**config.mk**
```make
export PLATFORM = ihp-sg13g2
export DESIGN_NAME = sha256_id_issue_flat
export DESIGN_NICKNAME = d
export VERILOG_FILES = /design/src/rtl/sha256_pkg.sv /design/src/rtl/sha256_id_issue_if.sv /design/src/rtl/sha256_reg_slice.sv /design/src/rtl/sha256_id_issue.sv /design/src/flat_wrapper.sv
export SDC_FILE = /design/constraint.sdc
export NUM_CORES = 1
export LEC_CHECK = 0
export BUFFER_PORTS_ARGS = -buffer_cell sg13g2_buf_4
export CORE_AREA = 18 18 338 341
export CTS_CLUSTER_DIAMETER = 120
export CTS_CLUSTER_SIZE = 7
export DETAILED_ROUTE_END_ITERATION = 10
export DIE_AREA = 0 0 356 359
export GPL_TIMING_DRIVEN = 0
export PLACE_DENSITY = 0.7
export SYNTH_ARGS = -nofsm -noshare
export SYNTH_HDL_FRONTEND = slang
export SYNTH_SLANG_ARGS = --single-unit
```
**constraint.sdc**
```tcl
create_clock -name clk -period 2.05 [get_ports clk]
set_clock_uncertainty 0.15 [all_clocks]
set_input_delay 0.41 -clock clk [delete_from_list [all_inputs] [get_ports clk]]
set_output_delay 0.41 -clock clk [all_outputs]
set_load 0.02 [all_outputs]
```
**src/rtl/sha256_pkg.sv**
```systemverilog
// Shared SHA-2 accelerator types: message beat and hash ID widths.
// Also used by sha256_id_buf.
package sha256_pkg;

    localparam int unsigned DATA_W = 512;
    localparam int unsigned ID_W   = 6;

    typedef logic [ID_W-1:0]   sha256_id_t;
    typedef logic [DATA_W-1:0] sha256_data_t;

    typedef struct packed {
        logic         last;
        sha256_data_t data;
    } sha256_beat_t;

endpackage

```
**src/rtl/sha256_id_issue_if.sv**
```systemverilog
// Streams around the ID issue stage: bus-side ingress, message-builder egress,
// and the one-beat ID stream to sha256_id_buf.
interface sha256_id_issue_if;
    import sha256_pkg::*;

    sha256_data_t data_in;
    logic         data_in_last;
    logic         data_in_valid;
    logic         data_in_ready;

    sha256_data_t data_out;
    logic         data_out_last;
    logic         data_out_valid;
    logic         data_out_ready;

    sha256_id_t   id_out;
    logic         id_out_last;
    logic         id_out_valid;
    logic         id_out_ready;

    modport master (
        output data_in, data_in_last, data_in_valid, data_out_ready, id_out_ready,
        input  data_in_ready, data_out, data_out_last, data_out_valid,
               id_out, id_out_last, id_out_valid
    );

    modport slave (
        input  data_in, data_in_last, data_in_valid, data_out_ready, id_out_ready,
        output data_in_ready, data_out, data_out_last, data_out_valid,
               id_out, id_out_last, id_out_valid
    );

endinterface

```
**src/rtl/sha256_reg_slice.sv**
```systemverilog
// Single-entry valid/ready register. The caller decides acceptance (load);
// free tells it whether the entry can take a new word this cycle.
module sha256_reg_slice
    import sha256_pkg::*;
#(
    parameter int unsigned W = DATA_W + 1
) (
    input  logic         clk,
    input  logic         nrst,
    input  logic         clr,
    input  logic         load,
    input  logic [W-1:0] load_data,
    input  logic         out_ready,
    output logic [W-1:0] out_data,
    output logic         out_valid,
    output logic         free
);

    logic [W-1:0] data_d, data_q;
    logic         valid_d, valid_q;

    // Reload wins over drain so back-to-back transfers keep valid high.
    always_comb begin
        data_d  = data_q;
        valid_d = valid_q;
        if (clr) begin
            data_d  = '0;
            valid_d = 1'b0;
        end else if (load) begin
            data_d  = load_data;
            valid_d = 1'b1;
        end else if (out_ready) begin
            valid_d = 1'b0;
        end
    end

    always_ff @(posedge clk or negedge nrst) begin
        if (!nrst) begin
            data_q  <= '0;
            valid_q <= 1'b0;
        end else begin
            data_q  <= data_d;
            valid_q <= valid_d;
        end
    end

    assign out_data  = data_q;
    assign out_valid = valid_q;
    assign free      = !valid_q || out_ready;

endmodule

```
**src/rtl/sha256_id_issue.sv**
```systemverilog
// Ingress stage: forwards message beats unchanged and issues one ID beat from a
// free-running counter on the first beat of every message.
module sha256_id_issue
    import sha256_pkg::*;
(
    input  logic                clk,
    input  logic                nrst,
    input  logic                en,
    input  logic                sync_rst,
    sha256_id_issue_if.slave    bus,
    output sha256_id_t          status_id
);

    sha256_beat_t slice_out;
    logic         d_free;
    logic         i_free;
    logic         acc;
    logic         id_load;

    sha256_id_t id_d, id_q;
    logic       id_valid_d, id_valid_q;
    logic       id_last_d, id_last_q;
    sha256_id_t status_d, status_q;
    sha256_id_t id_cnt_d, id_cnt_q;
    logic       sop_d, sop_q;

    // A start-of-packet beat also needs the ID slot; mid-packet beats do not.
    assign i_free            = !id_valid_q || bus.id_out_ready;
    assign bus.data_in_ready = en && !sync_rst && d_free && (!sop_q || i_free);
    assign acc               = bus.data_in_valid && bus.data_in_ready;
    assign id_load           = acc && sop_q;

    sha256_reg_slice #(
        .W ($bits(sha256_beat_t))
    ) u_data_slice (
        .clk       (clk),
        .nrst      (nrst),
        .clr       (sync_rst),
        .load      (acc),
        .load_data ({bus.data_in_last, bus.data_in}),
        .out_ready (bus.data_out_ready),
        .out_data  (slice_out),
        .out_valid (bus.data_out_valid),
        .free      (d_free)
    );

    always_comb begin
        id_d       = id_q;
        id_valid_d = id_valid_q;
        id_last_d  = id_last_q;
        status_d   = status_q;
        id_cnt_d   = id_cnt_q;
        sop_d      = sop_q;
        if (sync_rst) begin
            id_d       = '0;
            id_valid_d = 1'b0;
            id_last_d  = 1'b0;
            status_d   = '0;
            id_cnt_d   = '0;
            sop_d      = 1'b1;
        end else begin
            if (id_load) begin
                id_d       = id_cnt_q;
                id_valid_d = 1'b1;
                id_last_d  = 1'b1;
                status_d   = id_cnt_q;
                id_cnt_d   = id_cnt_q + 1'b1;
            end else if (bus.id_out_ready) begin
                id_valid_d = 1'b0;
            end
            if (acc) begin
                sop_d = bus.data_in_last;
            end
        end
    end

    always_ff @(posedge clk or negedge nrst) begin
        if (!nrst) begin
            id_q       <= '0;
            id_valid_q <= 1'b0;
            id_last_q  <= 1'b0;
            status_q   <= '0;
            id_cnt_q   <= '0;
            sop_q      <= 1'b1;
        end else begin
            id_q       <= id_d;
            id_valid_q <= id_valid_d;
            id_last_q  <= id_last_d;
            status_q   <= status_d;
            id_cnt_q   <= id_cnt_d;
            sop_q      <= sop_d;
        end
    end

    assign bus.data_out      = slice_out.data;
    assign bus.data_out_last = slice_out.last;
    assign bus.id_out        = id_q;
    assign bus.id_out_last   = id_last_q;
    assign bus.id_out_valid  = id_valid_q;
    assign status_id         = status_q;

endmodule
```
**src/flat_wrapper.sv**
```systemverilog
// flat-port wrapper written by rule: the top's interface ports become plain ports
module sha256_id_issue_flat import sha256_pkg::*;
  (clk, nrst, en, sync_rst, status_id, bus_data_in, bus_data_in_last, bus_data_in_valid, bus_data_out_ready, bus_id_out_ready, bus_data_in_ready, bus_data_out, bus_data_out_last, bus_data_out_valid, bus_id_out, bus_id_out_last, bus_id_out_valid);
  sha256_id_issue_if bus_i ();
  input  logic clk;
  input  logic nrst;
  input  logic en;
  input  logic sync_rst;
  output sha256_id_t status_id;
  input wire logic [$bits(bus_i.data_in)-1:0] bus_data_in;
  input wire logic [$bits(bus_i.data_in_last)-1:0] bus_data_in_last;
  input wire logic [$bits(bus_i.data_in_valid)-1:0] bus_data_in_valid;
  input wire logic [$bits(bus_i.data_out_ready)-1:0] bus_data_out_ready;
  input wire logic [$bits(bus_i.id_out_ready)-1:0] bus_id_out_ready;
  output wire logic [$bits(bus_i.data_in_ready)-1:0] bus_data_in_ready;
  output wire logic [$bits(bus_i.data_out)-1:0] bus_data_out;
  output wire logic [$bits(bus_i.data_out_last)-1:0] bus_data_out_last;
  output wire logic [$bits(bus_i.data_out_valid)-1:0] bus_data_out_valid;
  output wire logic [$bits(bus_i.id_out)-1:0] bus_id_out;
  output wire logic [$bits(bus_i.id_out_last)-1:0] bus_id_out_last;
  output wire logic [$bits(bus_i.id_out_valid)-1:0] bus_id_out_valid;
  assign bus_i.data_in = bus_data_in;
  assign bus_i.data_in_last = bus_data_in_last;
  assign bus_i.data_in_valid = bus_data_in_valid;
  assign bus_i.data_out_ready = bus_data_out_ready;
  assign bus_i.id_out_ready = bus_id_out_ready;
  assign bus_data_in_ready = bus_i.data_in_ready;
  assign bus_data_out = bus_i.data_out;
  assign bus_data_out_last = bus_i.data_out_last;
  assign bus_data_out_valid = bus_i.data_out_valid;
  assign bus_id_out = bus_i.id_out;
  assign bus_id_out_last = bus_i.id_out_last;
  assign bus_id_out_valid = bus_i.id_out_valid;
  sha256_id_issue u_core (.clk(clk), .nrst(nrst), .en(en), .sync_rst(sync_rst), .bus(bus_i), .status_id(status_id));
endmodule
```
# Yosys cells after proc, flatten, opt, wreduce, memory -nomap -nowiden
# Cells that the tools add are included.
# word_totals
reg_bits	529
wordCells	40
# classes
n_addsub	1
n_mux	16
reduce_logical	16
# ops
operator	n
$mux W513	2
$mux W6	4
$mux W1	10
$add A6 B1 Y6 const B	1
$reduce_bool A3 Y1	2
$logic_and A1 B1 Y1	5
$logic_not A1 Y1	4
$reduce_bool A2 Y1	2
$logic_or A1 B1 Y1	3

# Longest topological paths before layout
# Gate-level depths: netlist of run 1.
# depth
word_depth	8
mapped_depth	9
ltp_nobuf	4

# Modules after synthesis
# A second synthesis of run 1 with hierarchy kept.
# hier_totals
hier_cells	2304
area_unflattened_um2	46960.3
# modules_own_cells
module	n_inst	cells_per_inst	area_each_um2
sha256_reg_slice	1	2228	45664.8
sha256_id_issue	1	76	1295.5

# Least setup slack after synthesis of run 1
# Ideal clock, no wire load.
# synth_timing
path_type	input to register
start	input port sync_rst
end	register u_core.u_data_slice.data_q[352] (netlist: u_core.u_data_slice.out_data[352])
setup_ns	0.118
t_arrival_ns	1.402
required_ns	1.782
slack_ns	0.380
stages	9
path_buffers	5
path_cell_list	buf_8 -> nand2b_1 -> a221oi_1 -> nand2_1 -> buf_4 -> buf_8 -> buf_16 -> buf_16 -> mux2_1
# synth_via
elab_chain_len	6
# synth_rtl
item	line_no	rtl
start, declared	flat_wrapper.sv:8	input logic sync_rst;
$logic_not A1 Y1	sha256_id_issue.sv:29	assign bus.data_in_ready = en && !sync_rst && d_free && (!sop_q || i_free);
$logic_and A1 B1 Y1 (3 in a row)	sha256_id_issue.sv:29	
named net bus_data_in_ready	flat_wrapper.sv:15	output wire logic [$bits(bus_i.data_in_ready)-1:0] bus_data_in_ready;
$logic_and A1 B1 Y1	sha256_id_issue.sv:30	assign acc = bus.data_in_valid && bus.data_in_ready;
$reduce_bool A2 Y1 (no source line)	-	
end signal, assigned	sha256_reg_slice.sv:42	data_q <= data_d;
end, declared	sha256_reg_slice.sv:19	logic [W-1:0] data_d, data_q;
# The timed path passes the listed nets, and every way through them passes these cells.
# A chain may end at the register's enable or synchronous reset.

# Worst setup path after layout of run 1
# layout_timing
start	register u_core.id_valid_q (netlist: u_core.bus.id_out_valid)
end	register u_core.u_data_slice.data_q[455] (netlist: u_core.u_data_slice.out_data[455])
# layout_via
elab_chain_len	6
# layout_rtl
item	line_no	rtl
start, declared	sha256_id_issue.sv:21	logic id_valid_d, id_valid_q;
start signal, assigned	sha256_id_issue.sv:87	id_valid_q <= id_valid_d;
$logic_not A1 Y1	sha256_id_issue.sv:28	assign i_free = !id_valid_q || bus.id_out_ready;
$logic_or A1 B1 Y1	sha256_id_issue.sv:28	
$logic_or A1 B1 Y1	sha256_id_issue.sv:29	
$logic_and A1 B1 Y1	sha256_id_issue.sv:29	
$logic_and A1 B1 Y1	sha256_id_issue.sv:30	
$reduce_bool A2 Y1 (no source line)	-	
# No other way between the ends.

==> results.cfg, run 1 <==
[critical_path]
cp-startpoint = u_core.bus.id_out_valid$_DFFE_PN0P_
slowest_stage = sg13g2_buf_1
worstSetupStartpointType = register
timing.critical_path.arrival_ns = 1.94
worst-r2r-cell-count = 10
worst-endpoint-required_ns = 2.11
critical-path-max-stage-delay_ns = 0.23
reg2reg_from = u_core.bus.id_out_valid$_DFFE_PN0P_
worstSetupPathType = register to register
cp_cell_sequence = nor2b_1, a221oi_1, nand2_1, buf_4, buf_8, buf_16, buf_4, buf_16, buf_1, mux2_1
kind_of_end_point_of_the_critical_path = register
max_fo_critical_path = 8

[die]
die_w_um = 356
die_h_um = 359
floorplan.initialDensity_pct = 41.2
die_ar_sq_um = 128000
design.portCount = 1049
coreArea_sq_um = 103000
fp-row-count = 85
tap_cells = 0

[power_and_ir_drop]
power.density_nw_per_um2 = 443
vdd.ir_drop.worst_v = 0.00865
p_leak_nw = 3130
finalPower_w = 0.0281

[status]
outcome = finished, violations left
failed_checks = max-fanout violations

[detailed_routing]
metal3WireLength_mm = 74.0
drtIter0Drc = 779
drc_violations = 0
routed-via-count = 17600
final_ant_viol_nets = 0
wl_mm = 139
average_wire_per_cell_in_the_routed_design_um = 45.0
first_drt_pass_iteration_count = 4
viasPerCell = 5.69
routedLengthmetal2_mm = 63.1
wl_metal4_mm = 1.73

[final_layout]
antenna_cells_inserted = 0
fin_nets = 3605
areaGrowthSynthToFinish_pct = 49.9
final_layout_size_suffix_gt1_share_pct = 39.2
final_design_area_no_fill_sq_um = 63400

[place]
hpwl_mm = 118
place.gp.congestion = 0.672
placement.cell_area_sq_um = 59000
port_buffers = 1047

[global_routing]
grtUsageTotal_pct = 13.8
wire_length_of_the_first_global_routing_pass_mm = 187
grt-ovfl-total = 0
grt_max_degree = 17
metal3_usage_pct = 26.1
grt_busiest_layer = Metal2
grtUsagemetal2_pct = 29.3
first_global_vias = 19600
groute.layer.metal4.usage_pct = 0.0434
grt_antenna_before_repair = 2

[run]
maxCapViolCount = 0

[synth]
yosys.area.top_type = sg13g2_dfrbpq_1
post_synth.cell_area_avg_sq_um = 24.3
synth_top_cells_by_area = sg13g2_dfrbpq_1 61%, sg13g2_mux2_1 22%, sg13g2_nor2b_1 11%
ys_seq_area_share_pct = 61.3
netlist_top_cells_count = 529 x sg13g2_dfrbpq_1, 521 x sg13g2_nor2b_1, 518 x sg13g2_mux2_1
synth.yosys.warnings = 1
synth_fp_nets = 2261
netlist.area_leader.share_pct = 61.3
synth_cells = 1741
synth.ff_latch_count = 529
synth.cell_area_sq_um = 42300
synth_cell_types = 22
post-synth-top-count-cell = sg13g2_dfrbpq_1
dominantRegCellSynth = sg13g2_dfrbpq_1

[clock_tree]
cts_tree = built
cts_htree_levels = 4
cts_setup_buffers = 0
cts-root-to-sink-buffers = 3
cts-buffers-inserted = 93
cts.clk_slew.worst_paths_ns = 0.02
cell_at_the_root_of_the_clock_tree = sg13g2_buf_16
clk_latency_ns = 0.34
clkSinkCount = 529

[sta]
clock.fmax_mhz = 534
final_hold_viol_count = 0
worstMarginPinSlew_ns = 0.303
timing.slew.headroom_pct = 87.9
maxSlewViolCount = 0
fanout_violations = 1
fin_crit_sh_pct = 91.4
grt_setup_unrepaired = no
timing.final.setup_violations = 0
finalWorstPathRequiredPeriod_ns = 1.87

[min_path]
min-delay-start = bus_data_in_last
hold_path_depth = 2
timing.hold.worst.class = primary input to register
[metrics by stage]
stage          util, %  setup TNS (ns)  instances  hold WS (ns)  setup slack (ns)
2_1_floorplan        -               0       1741         0.140             0.380
3_3_place_gp      56.0        -1022.82       2788         0.142             -2.30
3_5_place_dp      57.4          -35.50       2990         0.160            -0.436
4_1_cts           61.7               0       3088        0.0399           0.00892
5_1_grt           61.7               0       3088        0.0241            0.0252
6_report          61.7               0       3088        0.0845             0.176
[flip-flops by register name, indices dropped and copies added, names as in the netlist]
signal / cells
u_core.sop_q: 1
u_core.bus.id_out_valid: 1
u_core.bus.id_out_last: 1
u_core.u_data_slice.out_valid: 1
u_core.u_data_slice.out_data: 513
u_core.id_cnt_q: 6
u_core.bus.id_out: 6
[area by class of cell]
class / instances / area, sq um
flip-flops and latches: 529 / 25900
multi-input cells: 1076 / 14500
inverters: 6 / 32.7
plain buffers: 130 / 1870
fillers: 4800 / 39300
repair buffers: 1249 / 16700
clock buffers: 98 / 4420
[cell families (layout without fill, tap and decap cells)]
group,Yosys count,in the layout,synth area share [%]
AOI/OAI and AO/OA,18,18,0.442
DFF,529,529,61.3
buffers and inverters,136,1483,4.49
muxes,518,518,22.2
and+or+nand+nor,540,540,11.6
[routing by layer]
layer / part of all wire (%) / up-vias
Metal1: - / 8970
Metal2: 45 / 8359
Metal3: 53 / 226
Metal5: 0.025 / -
Metal4: 1.2 / 6
[where the power goes]
group | internal, W | switching (W)
sequential | 0.0147 | 0.000210
clock | 0.00690 | 0.00336
combinational | 0.00169 | 0.00126
[timing repair]
item | 4_1_cts | 5_1_grt
gates resized for setup | 1 | 1
setup endpoints to repair | 40 | 60
hold buffers | 0 | 0
[worst paths after layout]
| kind | endpoint | slack, ns |
|---|---|---|
| worst max-delay path | u_core.u_data_slice.out_data[455]$_DFFE_PN0P_ | 0.18 |
| worst min-delay path | u_core.sop_q$_DFFE_PN1P_ | 0.08 |
| worst max register to register | u_core.u_data_slice.out_data[455]$_DFFE_PN0P_ | 0.18 |
| worst min register to register | u_core.bus.id_out_last$_DFFE_PN0P_ | 0.16 |
| max in group asynchronous | u_core.u_data_slice.out_data[319]$_DFFE_PN0P_ | 0.29 |
| min in group asynchronous | u_core.u_data_slice.out_data[309]$_DFFE_PN0P_ | 0.48 |
[worst max-delay path, delay by kind of cell, from the launching register on]
family / cells / cell delay [ns]
buffers and inverters: 6 / 0.86
multiplexers: 1 / 0.22
flip-flops: 1 / 0.20
AND/OR/NAND/NOR: 2 / 0.18
AO/OA/AOI/OAI: 1 / 0.12
[cells in the final DEF, fill, tap and decap left out]
cell type | Yosys | routed
sg13g2_a21oi_1 | 4 | 4
sg13g2_nor2b_1 | 521 | 521
sg13g2_nand3_1 | 1 | 1
sg13g2_buf_16 | 15 | 112
sg13g2_mux2_1 | 518 | 518
sg13g2_buf_4 | 43 | 1091
sg13g2_nor2_1 | 3 | 3
sg13g2_or2_1 | 1 | 1
sg13g2_buf_1 | 67 | 268
sg13g2_a21o_1 | 5 | 5
sg13g2_nand3b_1 | 4 | 4
sg13g2_nand2_1 | 2 | 2
sg13g2_nor3_1 | 1 | 1
sg13g2_buf_8 | 2 | 3
sg13g2_nand2b_1 | 4 | 4
sg13g2_or3_1 | 1 | 1
sg13g2_a221oi_1 | 1 | 1
sg13g2_inv_1 | 6 | 6
sg13g2_dfrbpq_1 | 529 | 529
sg13g2_buf_2 | 3 | 3
sg13g2_nand4_1 | 2 | 2
sg13g2_o21ai_1 | 8 | 8
(Power assumes the default switching activity.)
==> inputs of run 2 (changes only) <==
CORE_AREA = not set   (was 18 18 338 341)
CORE_UTILIZATION = 39   (was not set)
DIE_AREA = not set   (was 0 0 356 359)
PLACE_DENSITY = 0.67   (was 0.7)
==> results.cfg, run 2 (synthesis results as in run 1) <==
[status]
outcome = finished, violations left
failed_checks = max-fanout violations

[final_layout]
final_layout_size_suffix_gt1_share_pct = 39.1
areaGrowthSynthToFinish_pct = 49.9
fin_nets = 3610
final_cell_mix = 1,091 x sg13g2_buf_4, 529 x sg13g2_dfrbpq_1, 521 x sg13g2_nor2b_1
largest_reg_flops = 513
fin_cells = 3093
antenna_cells_inserted = 0
mostFrequentLayoutCell = sg13g2_buf_4

[clock_tree]
cts-root-to-sink-buffers = 3
cts-buffers-inserted = 93
cts_htree_levels = 4
cell_at_the_root_of_the_clock_tree = sg13g2_buf_16
cts_tree = built
clk_latency_ns = 0.34
clkSinkCount = 529
cts.clk_slew.worst_paths_ns = 0.03
postCtsHoldBufs = 0

[sta]
fanout_violations = 1
fin_crit_sh_pct = 92.4
worstMarginPinSlew_ns = 0.311
grt_setup_unrepaired = no
summed_negative_setup_slack_over_all_endpoints_ns = 0
finalWorstPathRequiredPeriod_ns = 1.89
setup_slack_ns = 0.155
timing.slew.headroom_pct = 87.6
clock.fmax_mhz = 528
final_hold_viol_count = 0
timing.final.setup_violations = 0
maxSlewViolCount = 0

[die]
die_h_um = 364
design.portCount = 1049
die_ar_sq_um = 133000
floorplan.initialDensity_pct = 39.6
die_w_um = 364
tap_cells = 0
coreArea_sq_um = 107000
fp-row-count = 86

[global_routing]
grt_max_degree = 17
grt-ovfl-total = 0
wire_length_of_the_first_global_routing_pass_mm = 188
grt_antenna_before_repair = 0
grtUsageTotal_pct = 13.3
first_global_vias = 19900

[critical_path]
worst-r2r-cell-count = 10
reg2reg_to = u_core.u_data_slice.out_data[478]$_DFFE_PN0P_
worst-endpoint-required_ns = 2.12
kind_of_end_point_of_the_critical_path = register
worstSetupPathType = register to register
reg2reg_from = u_core.bus.id_out_valid$_DFFE_PN0P_
r2r_slack_ns = 0.16
cp_cell_sequence = nor2b_1, a221oi_1, nand2_1, buf_4, buf_8, buf_16, buf_4, buf_16, buf_1, mux2_1
max_fo_critical_path = 8
slowest_stage = sg13g2_buf_1
timing.critical_path.arrival_ns = 1.96
worstSetupStartpointType = register
critical-path-max-stage-delay_ns = 0.25

[place]
port_buffers = 1047
place_worst_setup_slack_ns = -0.488
hpwl_mm = 120
place_inst = 2995
place.gp.congestion = 0.657

[power_and_ir_drop]
vdd.ir_drop.worst_v = 0.00607
p_leak_nw = 3370
power.density_nw_per_um2 = 442
finalPower_w = 0.0281

[run]
maxCapViolCount = 0

[min_path]
timing.hold.worst.class = primary input to register
hold_path_depth = 2
min-delay-start = bus_data_in_last
holdPathEnd = u_core.sop_q$_DFFE_PN1P_

[detailed_routing]
drc_violations = 0
first_drt_pass_iteration_count = 5
average_wire_per_cell_in_the_routed_design_um = 45.2
final_ant_viol_nets = 0
wl_mm = 140
routed-via-count = 18100
drtIter0Drc = 817
viasPerCell = 5.85
[run 2: worst max-delay path by stage]
stage | start | to | slack [ns] | cells after the start
after global placement | nrst | u_core.u_data_slice.out_data[154]$_DFFE_PN0P_ | -2.35 | 1
final | u_core.bus.id_out_valid$_DFFE_PN0P_ | u_core.u_data_slice.out_data[478]$_DFFE_PN0P_ | 0.16 | 10
after global routing | u_core.bus.id_out_valid$_DFFE_PN0P_ | u_core.u_data_slice.out_data[478]$_DFFE_PN0P_ | 0.01 | 10
after CTS | u_core.bus.id_out_valid$_DFFE_PN0P_ | u_core.u_data_slice.out_data[478]$_DFFE_PN0P_ | 0.11 | 10
after floorplan | sync_rst | u_core.u_data_slice.out_data[352]$_DFFE_PN0P_ | 0.38 | 9
after detailed placement | bus_id_out_ready | u_core.u_data_slice.out_data[478]$_DFFE_PN0P_ | -0.49 | 11
[run 2: worst max-delay path: cells and delay by family, from the launching register on]
kind | cells | cell delay [ns]
mux | 1 | 0.23
flops | 1 | 0.20
simple gates | 2 | 0.19
compound gates | 1 | 0.13
buf+inv | 6 | 0.88
[run 2: metrics by stage]
step / util [%] / hold WS (ns) / cell area, sq um
after floorplan: - / 0.140 / 42300
after global placement: 53.8 / 0.143 / 57500
after detailed placement: 55.2 / 0.137 / 59000
after CTS: 59.4 / 0.0440 / 63400
after global routing: 59.4 / 0.0413 / 63400
final: 59.4 / 0.0947 / 63400
[run 2: layer usage]
metal | track usage [%] | wire length, um | vias up
Metal1 | - | - | 8977
Metal2 | 30.8 | 69700 | 8814
Metal3 | 22.1 | 65300 | 289
Metal4 | 0.609 | 3740 | 20
Metal5 | 0.310 | 869 | -
[run 2: area by class of cell]
type                            count  area (sq um)
Buffer                            130          1870
Clock buffer                       98          4420
Fill cell                        5194         43400
Inverter                            6          32.7
Multi-Input combinational cell   1076         14500
Sequential cell                   529         25900
Timing Repair Buffer             1254         16700
[run 2: power breakdown]
group / internal, W / switching [W]
Sequential: 0.0147 / 0.000204
Combinational: 0.00169 / 0.00125
Clock: 0.00690 / 0.00333
Total: 0.0233 / 0.00478
[run 2: repair_timing]
item	CTS	global route
setup buffers	0	0
resized for setup	2	0
endpoints found under the setup margin	40	0
==> inputs of run 3 (changes only) <==
PLACE_DENSITY = 0.65   (was 0.67)
SYNTH_HIERARCHICAL = 1   (was not set)
==> results.cfg, run 3 <==
[final_layout]
layout.filler_cells = 6031
layout.area.seq_sq_um = 25900
multi_input_area_sq_um = 16900
areaGrowthSynthToFinish_pct = 46.5
largest_reg_flops = 513
fin_nets = 4243
antenna_cells_inserted = 0
final_layout_size_suffix_gt1_share_pct = 52.7
final_cell_mix = 1,078 x sg13g2_buf_4, 529 x sg13g2_dfrbpq_1, 520 x sg13g2_nand2_1
mostFrequentLayoutCell = sg13g2_buf_4

[synth]
yosys.area.top_type = sg13g2_dfrbpq_1
synth_simple_gate_area_share_pct = 22.0
ys_seq_area_share_pct = 55.2
post-synth-top-count-cell = sg13g2_dfrbpq_1
netlist_top_cells_count = 529 x sg13g2_dfrbpq_1, 520 x sg13g2_nand2_1, 320 x sg13g2_a21oi_2
synthXorXnorAreaFrac_pct = 0.0927
synth_cell_types = 24
synth_comb_area_leader = simple AND/OR/NAND/NOR gates
synth_cells = 2304
synthMuxAreaShare_pct = 0.0386
synth_top_cells_by_area = sg13g2_dfrbpq_1 55%, sg13g2_a21oi_2 9.9%, sg13g2_nand2b_2 9.3%
netlist.area_leader.share_pct = 55.2
synth_fp_nets = 2824
post_synth.cell_area_avg_sq_um = 20.4
synth.cell_area_sq_um = 47000
dominantRegCellSynth = sg13g2_dfrbpq_1
synth.yosys.warnings = 5
synth.ff_latch_count = 529
synthesized_area_fraction_occupied_by_ao_oa_aoi_and_oai_cells_pct = 13.9

[die]
design.portCount = 1049
tap_cells = 0
die_h_um = 382
coreArea_sq_um = 119000
fp-row-count = 91
floorplan.initialDensity_pct = 39.4
die_ar_sq_um = 146000
die_w_um = 382

[power_and_ir_drop]
power.net_switching_w = 0.00474
clock_power_share_pct = 37.6
finalPower_w = 0.0275
p_leak_nw = 3870
vdd.ir_drop.worst_v = 0.0141
power.density_nw_per_um2 = 400
netSwitchingFraction_pct = 17.3
p_int_w = 0.0227
combinationalPowerShare_pct = 9.5
seq_power_share_pct = 52.9

[run]
maxCapViolCount = 0

[detailed_routing]
drc_violations = 0
routedLengthmetal2_mm = 77.6
routed-via-count = 21700
viasPerCell = 5.82
drtIter0Drc = 1212
metal3WireLength_mm = 72.0
wl_mm = 154
average_wire_per_cell_in_the_routed_design_um = 41.3
wl_metal4_mm = 4.26
first_drt_pass_iteration_count = 5
final_ant_viol_nets = 0

[sta]
grt_setup_unrepaired = yes
summed_negative_setup_slack_over_all_endpoints_ns = 0
timing.final.setup_violations = 0
maxSlewViolCount = 0
fanout_violations = 1
fin_crit_sh_pct = 94.7
timing.slew.headroom_pct = 86.9
finalWorstPathRequiredPeriod_ns = 1.94
clock.fmax_mhz = 515
worstMarginPinSlew_ns = 0.327
final_hold_viol_count = 0

[critical_path]
worstSetupStartpointType = register
timing.critical_path.arrival_ns = 2.00
worst-r2r-cell-count = 13
r2r_slack_ns = 0.11
worstSetupPathType = register to register
worst-endpoint-required_ns = 2.11
cp_cell_sequence = nand2b_1, nand3b_1, a21oi_2, and2_2, buf_16, buf_16, buf_4, buf_8, buf_2, buf_8, buf_2, nand2_1, a21oi_1
max_fo_critical_path = 8
kind_of_end_point_of_the_critical_path = register
slowest_stage = sg13g2_dfrbpq_1
critical-path-max-stage-delay_ns = 0.18

[clock_tree]
cts-buffers-inserted = 93
clkSinkCount = 529
clk_latency_ns = 0.34
cts_htree_levels = 4
cts-root-to-sink-buffers = 3
cell_at_the_root_of_the_clock_tree = sg13g2_buf_16
cts_tree = built
cts.clk_slew.worst_paths_ns = 0.02

[global_routing]
grt_antenna_before_repair = 0
first_global_vias = 23400
wire_length_of_the_first_global_routing_pass_mm = 215
grtUsageTotal_pct = 13.4
grt-ovfl-total = 0
grt_max_degree = 17

[status]
failed_checks = max-fanout violations
outcome = finished, violations left

[place]
port_buffers = 1048
place.gp.congestion = 0.668
hpwl_mm = 131

[min_path]
hold_path_depth = 3
timing.hold.worst.class = primary input to register
-- run 3: cell count changes after synthesis, moves of 19 or more --
cell and delta:
sg13g2_nor2b_1 -520, sg13g2_nand2_1 +518, sg13g2_mux2_1 -517, sg13g2_a21oi_2 +320, sg13g2_nand2b_2 +300, sg13g2_nand2b_1 +221
sg13g2_a21oi_1 +192, sg13g2_buf_1 -55, sg13g2_buf_8 +54, sg13g2_buf_2 +42, sg13g2_buf_16 +28, sg13g2_buf_4 -19
-- run 3: area by class of cell --
| class | count | share of cell area [%] |
|---|---|---|
| clock buffers | 98 | 6.43 |
| inverters | 4 | 0.0317 |
| plain buffers | 180 | 5.98 |
| multi-input cells | 1591 | 24.6 |
| repair buffers | 1324 | 25.3 |
| flip-flops and latches | 529 | 37.7 |
-- run 3: routing by layer --
metal   vias up  share of wire (%)  GRT usage [%]
Metal5        -                  0              0
Metal2    10600                 50           31.3
Metal4        0                2.8          0.846
Metal1    10800                  -              -
Metal3      370                 47           22.3
-- run 3: metrics by stage --
stage	area (sq um)	std cells	utilization, %	hold slack (ns)	setup WS (ns)
2_1_floorplan	47000	2304	-	0.112	0.207
3_3_place_gp	62200	3352	52.2	0.137	-2.49
3_5_place_dp	64100	3621	53.8	0.131	-0.985
4_1_cts	68600	3720	57.6	0.000778	0.00411
5_1_grt	68800	3726	57.7	0.000480	-0.00312
6_report	68800	3726	57.7	0.0874	0.108
-- run 3: worst paths after layout --
kind,startpoint,endpoint
max reg2reg,u_core/u_data_slice/out_valid$_DFFE_PN0P_,u_core/u_data_slice/out_data[500]$_DFFE_PN0P_
min in group asynchronous,nrst,u_core/u_data_slice/out_data[251]$_DFFE_PN0P_
max in group asynchronous,nrst,u_core/u_data_slice/out_data[89]$_DFFE_PN0P_
min reg2reg,u_core/id_cnt_q[5]$_DFFE_PN0P_,u_core/status_id[5]$_DFFE_PN0P_
min,bus_data_in[34],u_core/u_data_slice/out_data[34]$_DFFE_PN0P_
max,u_core/u_data_slice/out_valid$_DFFE_PN0P_,u_core/u_data_slice/out_data[500]$_DFFE_PN0P_
-- run 3: logic make-up after synthesis --
| kind of cell | after synthesis |
|---|---|
| XOR/XNOR | 3 |
| AND/OR/NAND/NOR | 1061 |
| AO/OA/AOI/OAI | 526 |
| multiplexers | 1 |
| flip-flops | 529 |
| buffers and inverters | 184 |
-- run 3: what timing repair did --
action | in CTS | in global routing
resized for setup | 24 | 16
pin swaps | 1 | 1
setup endpoints to repair | 442 | 307
endpoints found under the hold margin | 0 | 5
hold buffers | 0 | 5
setup buffers | 1 | 1
-- run 3: power groups by stage --
stage	clock network (W)	registers [W]	logic [W]
floorplan	0	0.0148	0.000946
global placement	0	0.0148	0.00243
detailed placement	0	0.0146	0.00261
CTS	0.0104	0.0145	0.00261
global route	0.0107	0.0146	0.00276
finish	0.0103	0.0145	0.00262
-- run 3: worst max-delay path, delay by kind of cell (launching register included) --
family          cells  cell delay, ns
flops               1            0.18
simple gates        4            0.51
compound gates      2            0.21
buf+inv             7            0.73
